===== src/rtl/css_rst_seq_ctrl.sv =====
// Power-good / reset sequencer for the Caliptra subsystem.
// Raises cptra_pwrgood, then releases NUM_DOMAINS active-low resets in ascending
// order with programmable delays. Reset entry from ON is gated by an MCU halt
// handshake bounded by HALT_TO_CYC cycles. Every output is driven from a flop.

module css_rst_seq_ctrl #(
    parameter int unsigned NUM_DOMAINS = 2,
    parameter int unsigned CNT_W       = 16,
    parameter int unsigned HALT_TO_CYC = 1024
) (
    input  logic                         core_clk,
    input  logic                         core_rst,

    input  logic                         cmd_valid_i,
    input  logic [1:0]                   cmd_i,
    output logic                         cmd_ready_o,

    input  logic [CNT_W-1:0]             pg_dly_i,
    input  logic [NUM_DOMAINS*CNT_W-1:0] dom_dly_i,

    output logic                         cptra_pwrgood_o,
    output logic [NUM_DOMAINS-1:0]       rst_b_o,

    output logic                         halt_req_o,
    input  logic                         halt_ack_i,

    output logic                         done_o,
    output logic                         done_err_o,
    output logic                         done_timeout_o,
    output logic                         busy_o
);

    // Domain index is padded to a power-of-two table so any index value is in range.
    localparam int unsigned IdxW     = (NUM_DOMAINS > 1) ? $clog2(NUM_DOMAINS) : 1;
    localparam int unsigned NumSlots = 1 << IdxW;
    localparam int unsigned ToW      = $clog2(HALT_TO_CYC + 1);

    localparam logic [IdxW-1:0] LastIdx    = IdxW'(NUM_DOMAINS - 1);
    localparam logic [ToW-1:0]  HaltToInit = ToW'(HALT_TO_CYC);

    typedef enum logic [1:0] {
        CmdWarmAssert   = 2'b00,
        CmdWarmDeassert = 2'b01,
        CmdHardAssert   = 2'b10,
        CmdHardDeassert = 2'b11
    } cmd_e;

    typedef enum logic [2:0] {
        StOff,
        StPgWait,
        StRel,
        StOn,
        StHalt,
        StWarm
    } state_e;

    state_e                  state_q;
    logic [CNT_W-1:0]        cnt_q;
    logic [ToW-1:0]          halt_cnt_q;
    logic [IdxW-1:0]         dom_idx_q;
    logic                    hard_q;
    logic                    pwrgood_q;
    logic [NUM_DOMAINS-1:0]  rst_b_q;
    logic                    halt_req_q;
    logic                    done_q;
    logic                    done_err_q;
    logic                    done_to_q;
    logic                    ready_q;
    logic                    busy_q;

    logic [CNT_W-1:0]        dom_dly_tab [NumSlots];
    logic                    cmd_accept;
    cmd_e                    cmd;
    logic [IdxW-1:0]         next_idx;
    logic [NUM_DOMAINS-1:0]  rel_mask;

    // Unpack the flat delay bus; unused padding slots read as zero.
    for (genvar g = 0; g < NumSlots; g++) begin : gen_dly_tab
        if (g < NUM_DOMAINS) begin : gen_used
            assign dom_dly_tab[g] = dom_dly_i[g*CNT_W +: CNT_W];
        end else begin : gen_pad
            assign dom_dly_tab[g] = '0;
        end
    end

    assign cmd_accept = cmd_valid_i & ready_q;
    assign cmd        = cmd_e'(cmd_i);
    assign next_idx   = dom_idx_q + 1'b1;
    assign rel_mask   = NUM_DOMAINS'(1) << dom_idx_q;

    // Sequencer FSM: state, counters and all registered outputs.
    always_ff @(posedge core_clk) begin
        if (core_rst) begin
            state_q    <= StOff;
            cnt_q      <= '0;
            halt_cnt_q <= '0;
            dom_idx_q  <= '0;
            hard_q     <= 1'b0;
            pwrgood_q  <= 1'b0;
            rst_b_q    <= '0;
            halt_req_q <= 1'b0;
            done_q     <= 1'b0;
            done_err_q <= 1'b0;
            done_to_q  <= 1'b0;
            ready_q    <= 1'b1;
            busy_q     <= 1'b0;
        end else begin
            // Completion flags are single-cycle pulses.
            done_q     <= 1'b0;
            done_err_q <= 1'b0;
            done_to_q  <= 1'b0;

            case (state_q)
                StOff: begin
                    if (cmd_accept) begin
                        if (cmd == CmdHardDeassert) begin
                            state_q   <= StPgWait;
                            pwrgood_q <= 1'b1;
                            cnt_q     <= pg_dly_i;
                            ready_q   <= 1'b0;
                            busy_q    <= 1'b1;
                        end else begin
                            done_q     <= 1'b1;
                            done_err_q <= 1'b1;
                        end
                    end
                end

                StPgWait: begin
                    if (cnt_q == '0) begin
                        state_q   <= StRel;
                        dom_idx_q <= '0;
                        cnt_q     <= dom_dly_tab[0];
                    end else begin
                        cnt_q <= cnt_q - 1'b1;
                    end
                end

                StRel: begin
                    if (cnt_q == '0) begin
                        rst_b_q <= rst_b_q | rel_mask;
                        if (dom_idx_q == LastIdx) begin
                            state_q <= StOn;
                            done_q  <= 1'b1;
                            ready_q <= 1'b1;
                            busy_q  <= 1'b0;
                        end else begin
                            dom_idx_q <= next_idx;
                            cnt_q     <= dom_dly_tab[next_idx];
                        end
                    end else begin
                        cnt_q <= cnt_q - 1'b1;
                    end
                end

                StOn: begin
                    if (cmd_accept) begin
                        if (cmd == CmdWarmAssert || cmd == CmdHardAssert) begin
                            state_q    <= StHalt;
                            hard_q     <= (cmd == CmdHardAssert);
                            halt_req_q <= 1'b1;
                            halt_cnt_q <= HaltToInit;
                            ready_q    <= 1'b0;
                            busy_q     <= 1'b1;
                        end else begin
                            done_q     <= 1'b1;
                            done_err_q <= 1'b1;
                        end
                    end
                end

                StHalt: begin
                    // Ack takes priority over a timeout expiring in the same cycle.
                    if (halt_ack_i || halt_cnt_q == '0) begin
                        rst_b_q    <= '0;
                        halt_req_q <= 1'b0;
                        done_q     <= 1'b1;
                        done_to_q  <= ~halt_ack_i;
                        ready_q    <= 1'b1;
                        busy_q     <= 1'b0;
                        if (hard_q) begin
                            pwrgood_q <= 1'b0;
                            state_q   <= StOff;
                        end else begin
                            state_q <= StWarm;
                        end
                    end else begin
                        halt_cnt_q <= halt_cnt_q - 1'b1;
                    end
                end

                StWarm: begin
                    if (cmd_accept) begin
                        if (cmd == CmdWarmDeassert) begin
                            // Power is already good; go straight to domain release.
                            state_q   <= StRel;
                            dom_idx_q <= '0;
                            cnt_q     <= dom_dly_tab[0];
                            ready_q   <= 1'b0;
                            busy_q    <= 1'b1;
                        end else if (cmd == CmdHardAssert) begin
                            // MCU is already held in reset, so no halt handshake.
                            state_q   <= StOff;
                            pwrgood_q <= 1'b0;
                            done_q    <= 1'b1;
                        end else begin
                            done_q     <= 1'b1;
                            done_err_q <= 1'b1;
                        end
                    end
                end

                default: begin
                    state_q    <= StOff;
                    pwrgood_q  <= 1'b0;
                    rst_b_q    <= '0;
                    halt_req_q <= 1'b0;
                    ready_q    <= 1'b1;
                    busy_q     <= 1'b0;
                end
            endcase
        end
    end

    assign cmd_ready_o     = ready_q;
    assign busy_o          = busy_q;
    assign cptra_pwrgood_o = pwrgood_q;
    assign rst_b_o         = rst_b_q;
    assign halt_req_o      = halt_req_q;
    assign done_o          = done_q;
    assign done_err_o      = done_err_q;
    assign done_timeout_o  = done_to_q;

endmodule


===== config.mk =====
export PLATFORM = ihp-sg13g2
export DESIGN_NAME = css_rst_seq_ctrl
export DESIGN_NICKNAME = d
export VERILOG_FILES = /design/src/rtl/css_rst_seq_ctrl.sv
export SDC_FILE = /design/constraint.sdc
export NUM_CORES = 1
export LEC_CHECK = 0
export ABC_AREA = 1
export BUFFER_PORTS_ARGS = -buffer_cell sg13g2_buf_4
export CORE_MARGIN = 30
export CORE_UTILIZATION = 40
export DETAILED_ROUTE_END_ITERATION = 7
export SKIP_CTS_REPAIR_TIMING = 1
export SLEW_MARGIN = 40
export SYNTH_ARGS = -nofsm -noshare
export SYNTH_HDL_FRONTEND = slang
export SYNTH_SLANG_ARGS = --single-unit

===== constraint.sdc =====
create_clock -name core_clk -period 1.6 [get_ports core_clk]
set_input_delay 0.48 -clock core_clk [delete_from_list [all_inputs] [get_ports core_clk]]
set_output_delay 0.48 -clock core_clk [all_outputs]
set_load 0.02 [all_outputs]

==> results of run 1 <==
-- sequential cells by signal, summed over array words and instances (netlist names) --
name and cells:
busy_o 1, cmd_ready_o 1, cnt_q 16, cptra_pwrgood_o 1, dom_idx_q 1, done_err_o 1
done_o 1, done_timeout_o 1, halt_cnt_q 11, halt_req_o 1, hard_q 1, rst_b_o 2
state_q 3
-- cells in the final DEF, fill, tap and decap left out --
cell,count
nand4_1,5
a21o_1,2
dfrbpq_2,3
a22oi_1,1
xor2_1,1
xnor2_1,7
inv_4,1
dfrbpq_1,38
nor2b_1,7
nand3_1,27
nor3_1,13
tiehi,41
buf_8,7
nand2_1,88
o21ai_1,34
nor2_2,10
and2_1,2
buf_4,75
a21oi_2,13
buf_16,1
nand2b_1,6
inv_2,5
a221oi_1,1
nand2_2,20
buf_1,76
nor2_1,41
a21oi_1,33
nor3_2,10
inv_1,52
nand2b_2,1
buf_2,11
-- per-stage QoR --
step,instance area (um2),worst slack [ns],hold slack [ns]
global route,7550,-0.376,0.329
detailed placement,6980,-0.212,0.289
global placement,6980,-0.133,0.288
CTS,7150,-0.229,0.302
floorplan,5540,-0.147,0.276
finish,7550,-0.272,0.295
-- layer usage --
metal   up-vias  wire length (um)  global-route usage (%)
Metal1     1782                 -                       -
Metal5        -                22                       0
Metal4        4               464                       0
Metal2     1491              7210                    14.6
Metal3       80              5810                    9.10
-- area by class of cell --
cell class                      instances  area (um2)
Clock buffer                            9         131
Timing Repair Buffer                  161        1820
Clock inverter                          7        38.1
Sequential cell                        41        2010
Inverter                               51         292
Tie cell                               41         298
Multi-Input combinational cell        322        2960
Fill cell                             763        5350
-- critical path: stages (launching register included) --
cell and delay, ns:
dfrbpq_2 0.19, nor2_2 0.08, nand4_1 0.21, nor3_2 0.15, nand4_1 0.18, nor3_2 0.12, nand3_1 0.16, nor3_2 0.12
nand3_1 0.12, buf_4 0.11, buf_4 0.09, buf_1 0.08, nand3_1 0.04, nor2_1 0.04, a21oi_1 0.07
-- final timing paths --
kind / end / start / depth (start not counted) / slack (ns)
worst max-delay path: cnt_q[11]$_SDFFE_PP0P_ / cnt_q[0]$_SDFFE_PP0P_ / 14 / -0.27
worst min-delay path: halt_req_o$_SDFFE_PP0P_ / halt_req_o$_SDFFE_PP0P_ / 2 / 0.30
worst max register to register: cnt_q[11]$_SDFFE_PP0P_ / cnt_q[0]$_SDFFE_PP0P_ / 14 / -0.27
worst min register to register: halt_req_o$_SDFFE_PP0P_ / halt_req_o$_SDFFE_PP0P_ / 2 / 0.30
-- Yosys cell counts, types with 2 or more instances --
master / count / area, um2
buf_8: 2 / 47.2
inv_1: 51 / 278
nand2_1: 107 / 777
nand4_1: 5 / 54.4
xnor2_1: 7 / 102
nor2_1: 48 / 348
nand3_1: 27 / 245
nor3_2: 7 / 114
nor2_2: 3 / 32.7
dfrbpq_1: 41 / 2010
nor3_1: 16 / 145
a21o_1: 2 / 25.4
and2_1: 2 / 18.1
buf_2: 4 / 36.3
nor2b_1: 7 / 63.5
buf_1: 6 / 43.5
nand2b_1: 6 / 54.4
a21oi_1: 45 / 408
o21ai_1: 34 / 308
-- power by group through the flow --
stage / sequential [uW] / clock (uW) / combinational (uW)
after detailed placement: 1830 / 0 / 1800
final: 1810 / 472 / 1930
after global routing: 1830 / 534 / 2130
after CTS: 1810 / 492 / 1820
after floorplan: 1830 / 0 / 1150
after global placement: 1830 / 0 / 1790
-- kinds of logic (layout without fill, tap and decap cells) --
kind of cell	after synthesis	count (layout)
flip-flops	41	41
XOR/XNOR	8	8
AND/OR/NAND/NOR	230	230
buffers and inverters	64	228
AO/OA/AOI/OAI	84	84
other	1	41
==> impl_metrics.json, run 1 <==
{
  "status": "finished, violations left",
  "violations": "setup timing",
  "yosys_warnings": 1,
  "clockPowerShare_pct": 11.2,
  "wire_per_inst_um": 21.4,
  "synth_comb_area_leader": "simple AND/OR/NAND/NOR gates",
  "start_kind": "register",
  "clock_latency_ns": 0.23,
  "overflow": 0,
  "std_cell_rows": 30,
  "ios": 63,
  "syn-instance-count": 428,
  "p_leak_uw": 0.372,
  "antenna_cells": 0,
  "clock_sinks": 41,
  "drc_errors": 0,
  "seqPwrFrac_pct": 43.1,
  "crit_required_ns": 1.70,
  "finalSetupViolations": 32,
  "drv_fanout": 0,
  "fin_tns_setup_ns": -5.52,
  "ir_drop_mv": 12.5,
  "grt_setup_unrepaired": "yes",
  "io_buffers": 62,
  "fp.dieW_um": 174,
  "period_share_pct": 117,
  "synth_compound_area_share_pct": 15.0,
  "ys_seq_area_share_pct": 38.5,
  "die_h_um": 174,
  "drv_slew": 0,
  "finClkSkew_ns": 0.00546,
  "drv_cap": 0,
  "numCtsBuffers": 9,
  "netSwitchingPower_uw": 1460,
  "yosysUniqueCellTypes": 27,
  "synthSimpleGateAreaFrac_pct": 36.0,
  "internal_power_uw": 2750,
  "cp.arrival_ns": 1.98,
  "coreArea_mm2": 0.0129,
  "synth_xor_area_share_pct": 2.23,
  "netlist_area_mm2": 0.00521,
  "placed_cells": 598,
  "worstHoldPathType": "register to register",
  "taps": 0,
  "antenna_found_initial": 0,
  "htree_levels": 3,
  "ys_seq_elements": 41,
  "end_kind": "register",
  "syn_avg_cell_area_um2": 12.2,
  "dr.pass1.iters": 4,
  "worstMarginPinSlew_ns": 0.290,
  "dp_hpwl_um": 10900,
  "drtIter0Drc": 209,
  "routed_wirelength_um": 13500,
  "fmax_mhz": 534,
  "worstPathMaxFanout": 7,
  "relSlewSlack_pct": 88.4,
  "via_count": 3357,
  "crit_type": "register to register",
  "final_nets": 681,
  "routabilityCongestion": 0.523,
  "ys.flop_type": "dfrbpq_1",
  "grt_max_degree": 9,
  "syn2layout_area_growth_pct": 44.9,
  "start_util_pct": 40.4,
  "die-area_mm2": 0.0303,
  "cts_root_buf": "buf_4",
  "swShare_pct": 34.6,
  "combPwrFrac_pct": 45.7,
  "final_antenna_net_count": 0,
  "ctsLongestPathBuffers": 2,
  "hold_violations": 0,
  "timing.final.crit_period_ns": 1.87,
  "first_global_vias": 3296,
  "grt_pass1_wl_um": 20400,
  "final_cells": 632,
  "total_power_uw": 4210,
  "synth_mux_area_share_pct": 0,
  "drive_gt1_share_pct": 24.8,
  "setup_ws_ns": -0.272,
  "clk_pin_slew_worst_paths_ns": 0.05,
  "tritoncts": "built",
  "grt_usage_pct": 5.78,
  "viasPerCell": 5.31,
  "power_density_mw_per_mm2": 558,
  "final_util_pct": 58.5
}
No activity file was read; power rests on OpenSTA's default activity.
==> run 2, diff against run 1 <==
==> constraint.sdc (replaced) <==
create_clock -name core_clk -period 1.6 [get_ports core_clk]
set_input_delay 0.16 -clock core_clk [delete_from_list [all_inputs] [get_ports core_clk]]
set_output_delay 0.16 -clock core_clk [all_outputs]
set_load 0.02 [all_outputs]
==> run 2 against run 1 <==
  * The run still ends with setup timing unresolved
  * Via count shrank 2.4%
  * Non-clock buffer count shrank 14
  * Cell count shrank 2.2%
  * Register-to-register slack is essentially flat
  * Critical path type unchanged
==> impl_metrics.json, run 2 (synthesized netlist as in run 1, its figures left out) <==
{
  "status": "finished, violations left",
  "violations": "setup timing",
  "setup_ws_ns": -0.283,
  "ios": 63,
  "drive_gt1_share_pct": 26.9,
  "cts_root_buf": "buf_4",
  "final_util_pct": 58.2,
  "syn2layout_area_growth_pct": 44.2,
  "die_h_um": 174,
  "taps": 0,
  "htree_levels": 3,
  "end_kind": "register",
  "ctsLongestPathBuffers": 2,
  "layout_common_cells": "82 x nand2_1, 75 x buf_4, 65 x buf_1",
  "critPathMostFrequentCell": "nand3_1",
  "reg_top3": "cnt_q x16, halt_cnt_q x11, state_q x3",
  "die-area_mm2": 0.0303,
  "crit_type": "register to register",
  "grt_setup_unrepaired": "yes",
  "worstPathMaxFanout": 4,
  "slowest_stage": "dfrbpq_2",
  "largest_register_ffs": 16,
  "period_share_pct": 118,
  "regMostFlops": "cnt_q",
  "grt_usage_pct": 5.77,
  "viasPerCell": 5.30,
  "start_util_pct": 40.4,
  "clock_latency_ns": 0.23,
  "path_delay_family": "simple AND/OR/NAND/NOR gates",
  "final_common_cell": "nand2_1",
  "wl_metal2_um": 7460,
  "start_kind": "register",
  "dr_wl_metal4_um": 451,
  "wl_metal3_um": 5750,
  "io_buffers": 62,
  "drv_fanout": 0,
  "worstHoldPathType": "input pin to register",
  "crit_chain": "nor2_2, nand3_1, nor3_2, nand3_1, nor3_2, nand3_1, nor3_2, nand3_1, buf_2, nand2_1, nand3_1, buf_4, nor2_2, nor2_1, nor3_1",
  "routed_wirelength_um": 13700,
  "fmax_mhz": 531,
  "first_global_vias": 3280,
  "drv_cap": 0,
  "overflow": 0,
  "crit_path_max_incr_delay_ns": 0.19,
  "dr.pass1.iters": 4,
  "clock_sinks": 41,
  "hold_violations": 0,
  "grt_max_degree": 9,
  "wire_per_inst_um": 22.1,
  "numCtsBuffers": 9,
  "cp.arrival_ns": 1.98,
  "worstMarginPinSlew_ns": 0.300,
  "grt_pass1_wl_um": 20300,
  "finalSetupViolations": 27,
  "antenna_cells": 0,
  "drc_errors": 0,
  "dp_hpwl_um": 11000,
  "fp.dieW_um": 174,
  "p_leak_uw": 0.374,
  "power_density_mw_per_mm2": 568,
  "antenna_found_initial": 0,
  "via_count": 3277,
  "drtIter0Drc": 171,
  "holdWs_ns": 0.0624,
  "ir_drop_mv": 7.41,
  "final_antenna_net_count": 0,
  "std_cell_rows": 30,
  "fillers": 768,
  "crit_required_ns": 1.70,
  "clk_pin_slew_worst_paths_ns": 0.05,
  "routabilityCongestion": 0.530,
  "relSlewSlack_pct": 88.0,
  "crit_buf_inv": 2,
  "fin_tns_setup_ns": -5.53,
  "timing.final.crit_period_ns": 1.88,
  "coreArea_mm2": 0.0129,
  "final_nets": 667,
  "drv_slew": 0,
  "finClkSkew_ns": 0.00559,
  "tritoncts": "built"
}
==> run 2: area by class of cell <==
cell class | count | area [um2] | area share, %
multi-input combinational | 322 | 3010 | 40.1
sequential | 41 | 2020 | 26.8
timing repair buffer | 147 | 1730 | 23.0
tie | 41 | 298 | 3.96
inverter | 51 | 294 | 3.91
clock buffer | 9 | 131 | 1.74
clock inverter | 7 | 38.1 | 0.507
==> run 2: report_power, final <==
group | internal [uW] | switching, uW
clock network | 220 | 260
registers | 1700 | 106
logic | 861 | 1120
total | 2780 | 1490
==> run 2: final timing paths <==
check | startpoint | to | slack (ns) | cells after the start
hold / removal | halt_ack_i | done_timeout_o$_SDFF_PP0_ | 0.06 | 2
setup / recovery | cnt_q[0]$_SDFFE_PP0P_ | state_q[0]$_SDFFE_PP0P_ | -0.28 | 15
hold reg to reg | halt_req_o$_SDFFE_PP0P_ | halt_req_o$_SDFFE_PP0P_ | 0.30 | 2
setup reg to reg | cnt_q[0]$_SDFFE_PP0P_ | state_q[0]$_SDFFE_PP0P_ | -0.28 | 15
==> run 2: layer usage <==
layer | track usage [%] | vias to the layer above | part of all wire (%)
Metal5 | 0 | - | 0
Metal4 | 0 | 0 | 3.3
Metal3 | 8.96 | 73 | 42
Metal2 | 14.8 | 1454 | 55
Metal1 | - | 1750 | -
==> run 2: per-stage QoR <==
step / setup WS, ns / total power [uW] / std cells / area (um2)
after global placement: -0.253 / 3620 / 590 / 6920
after global routing: -0.405 / 4540 / 618 / 7510
after floorplan: -0.147 / 2970 / 468 / 5540
after CTS: -0.339 / 4130 / 606 / 7090
after detailed placement: -0.321 / 3650 / 590 / 6920
final: -0.283 / 4270 / 618 / 7510
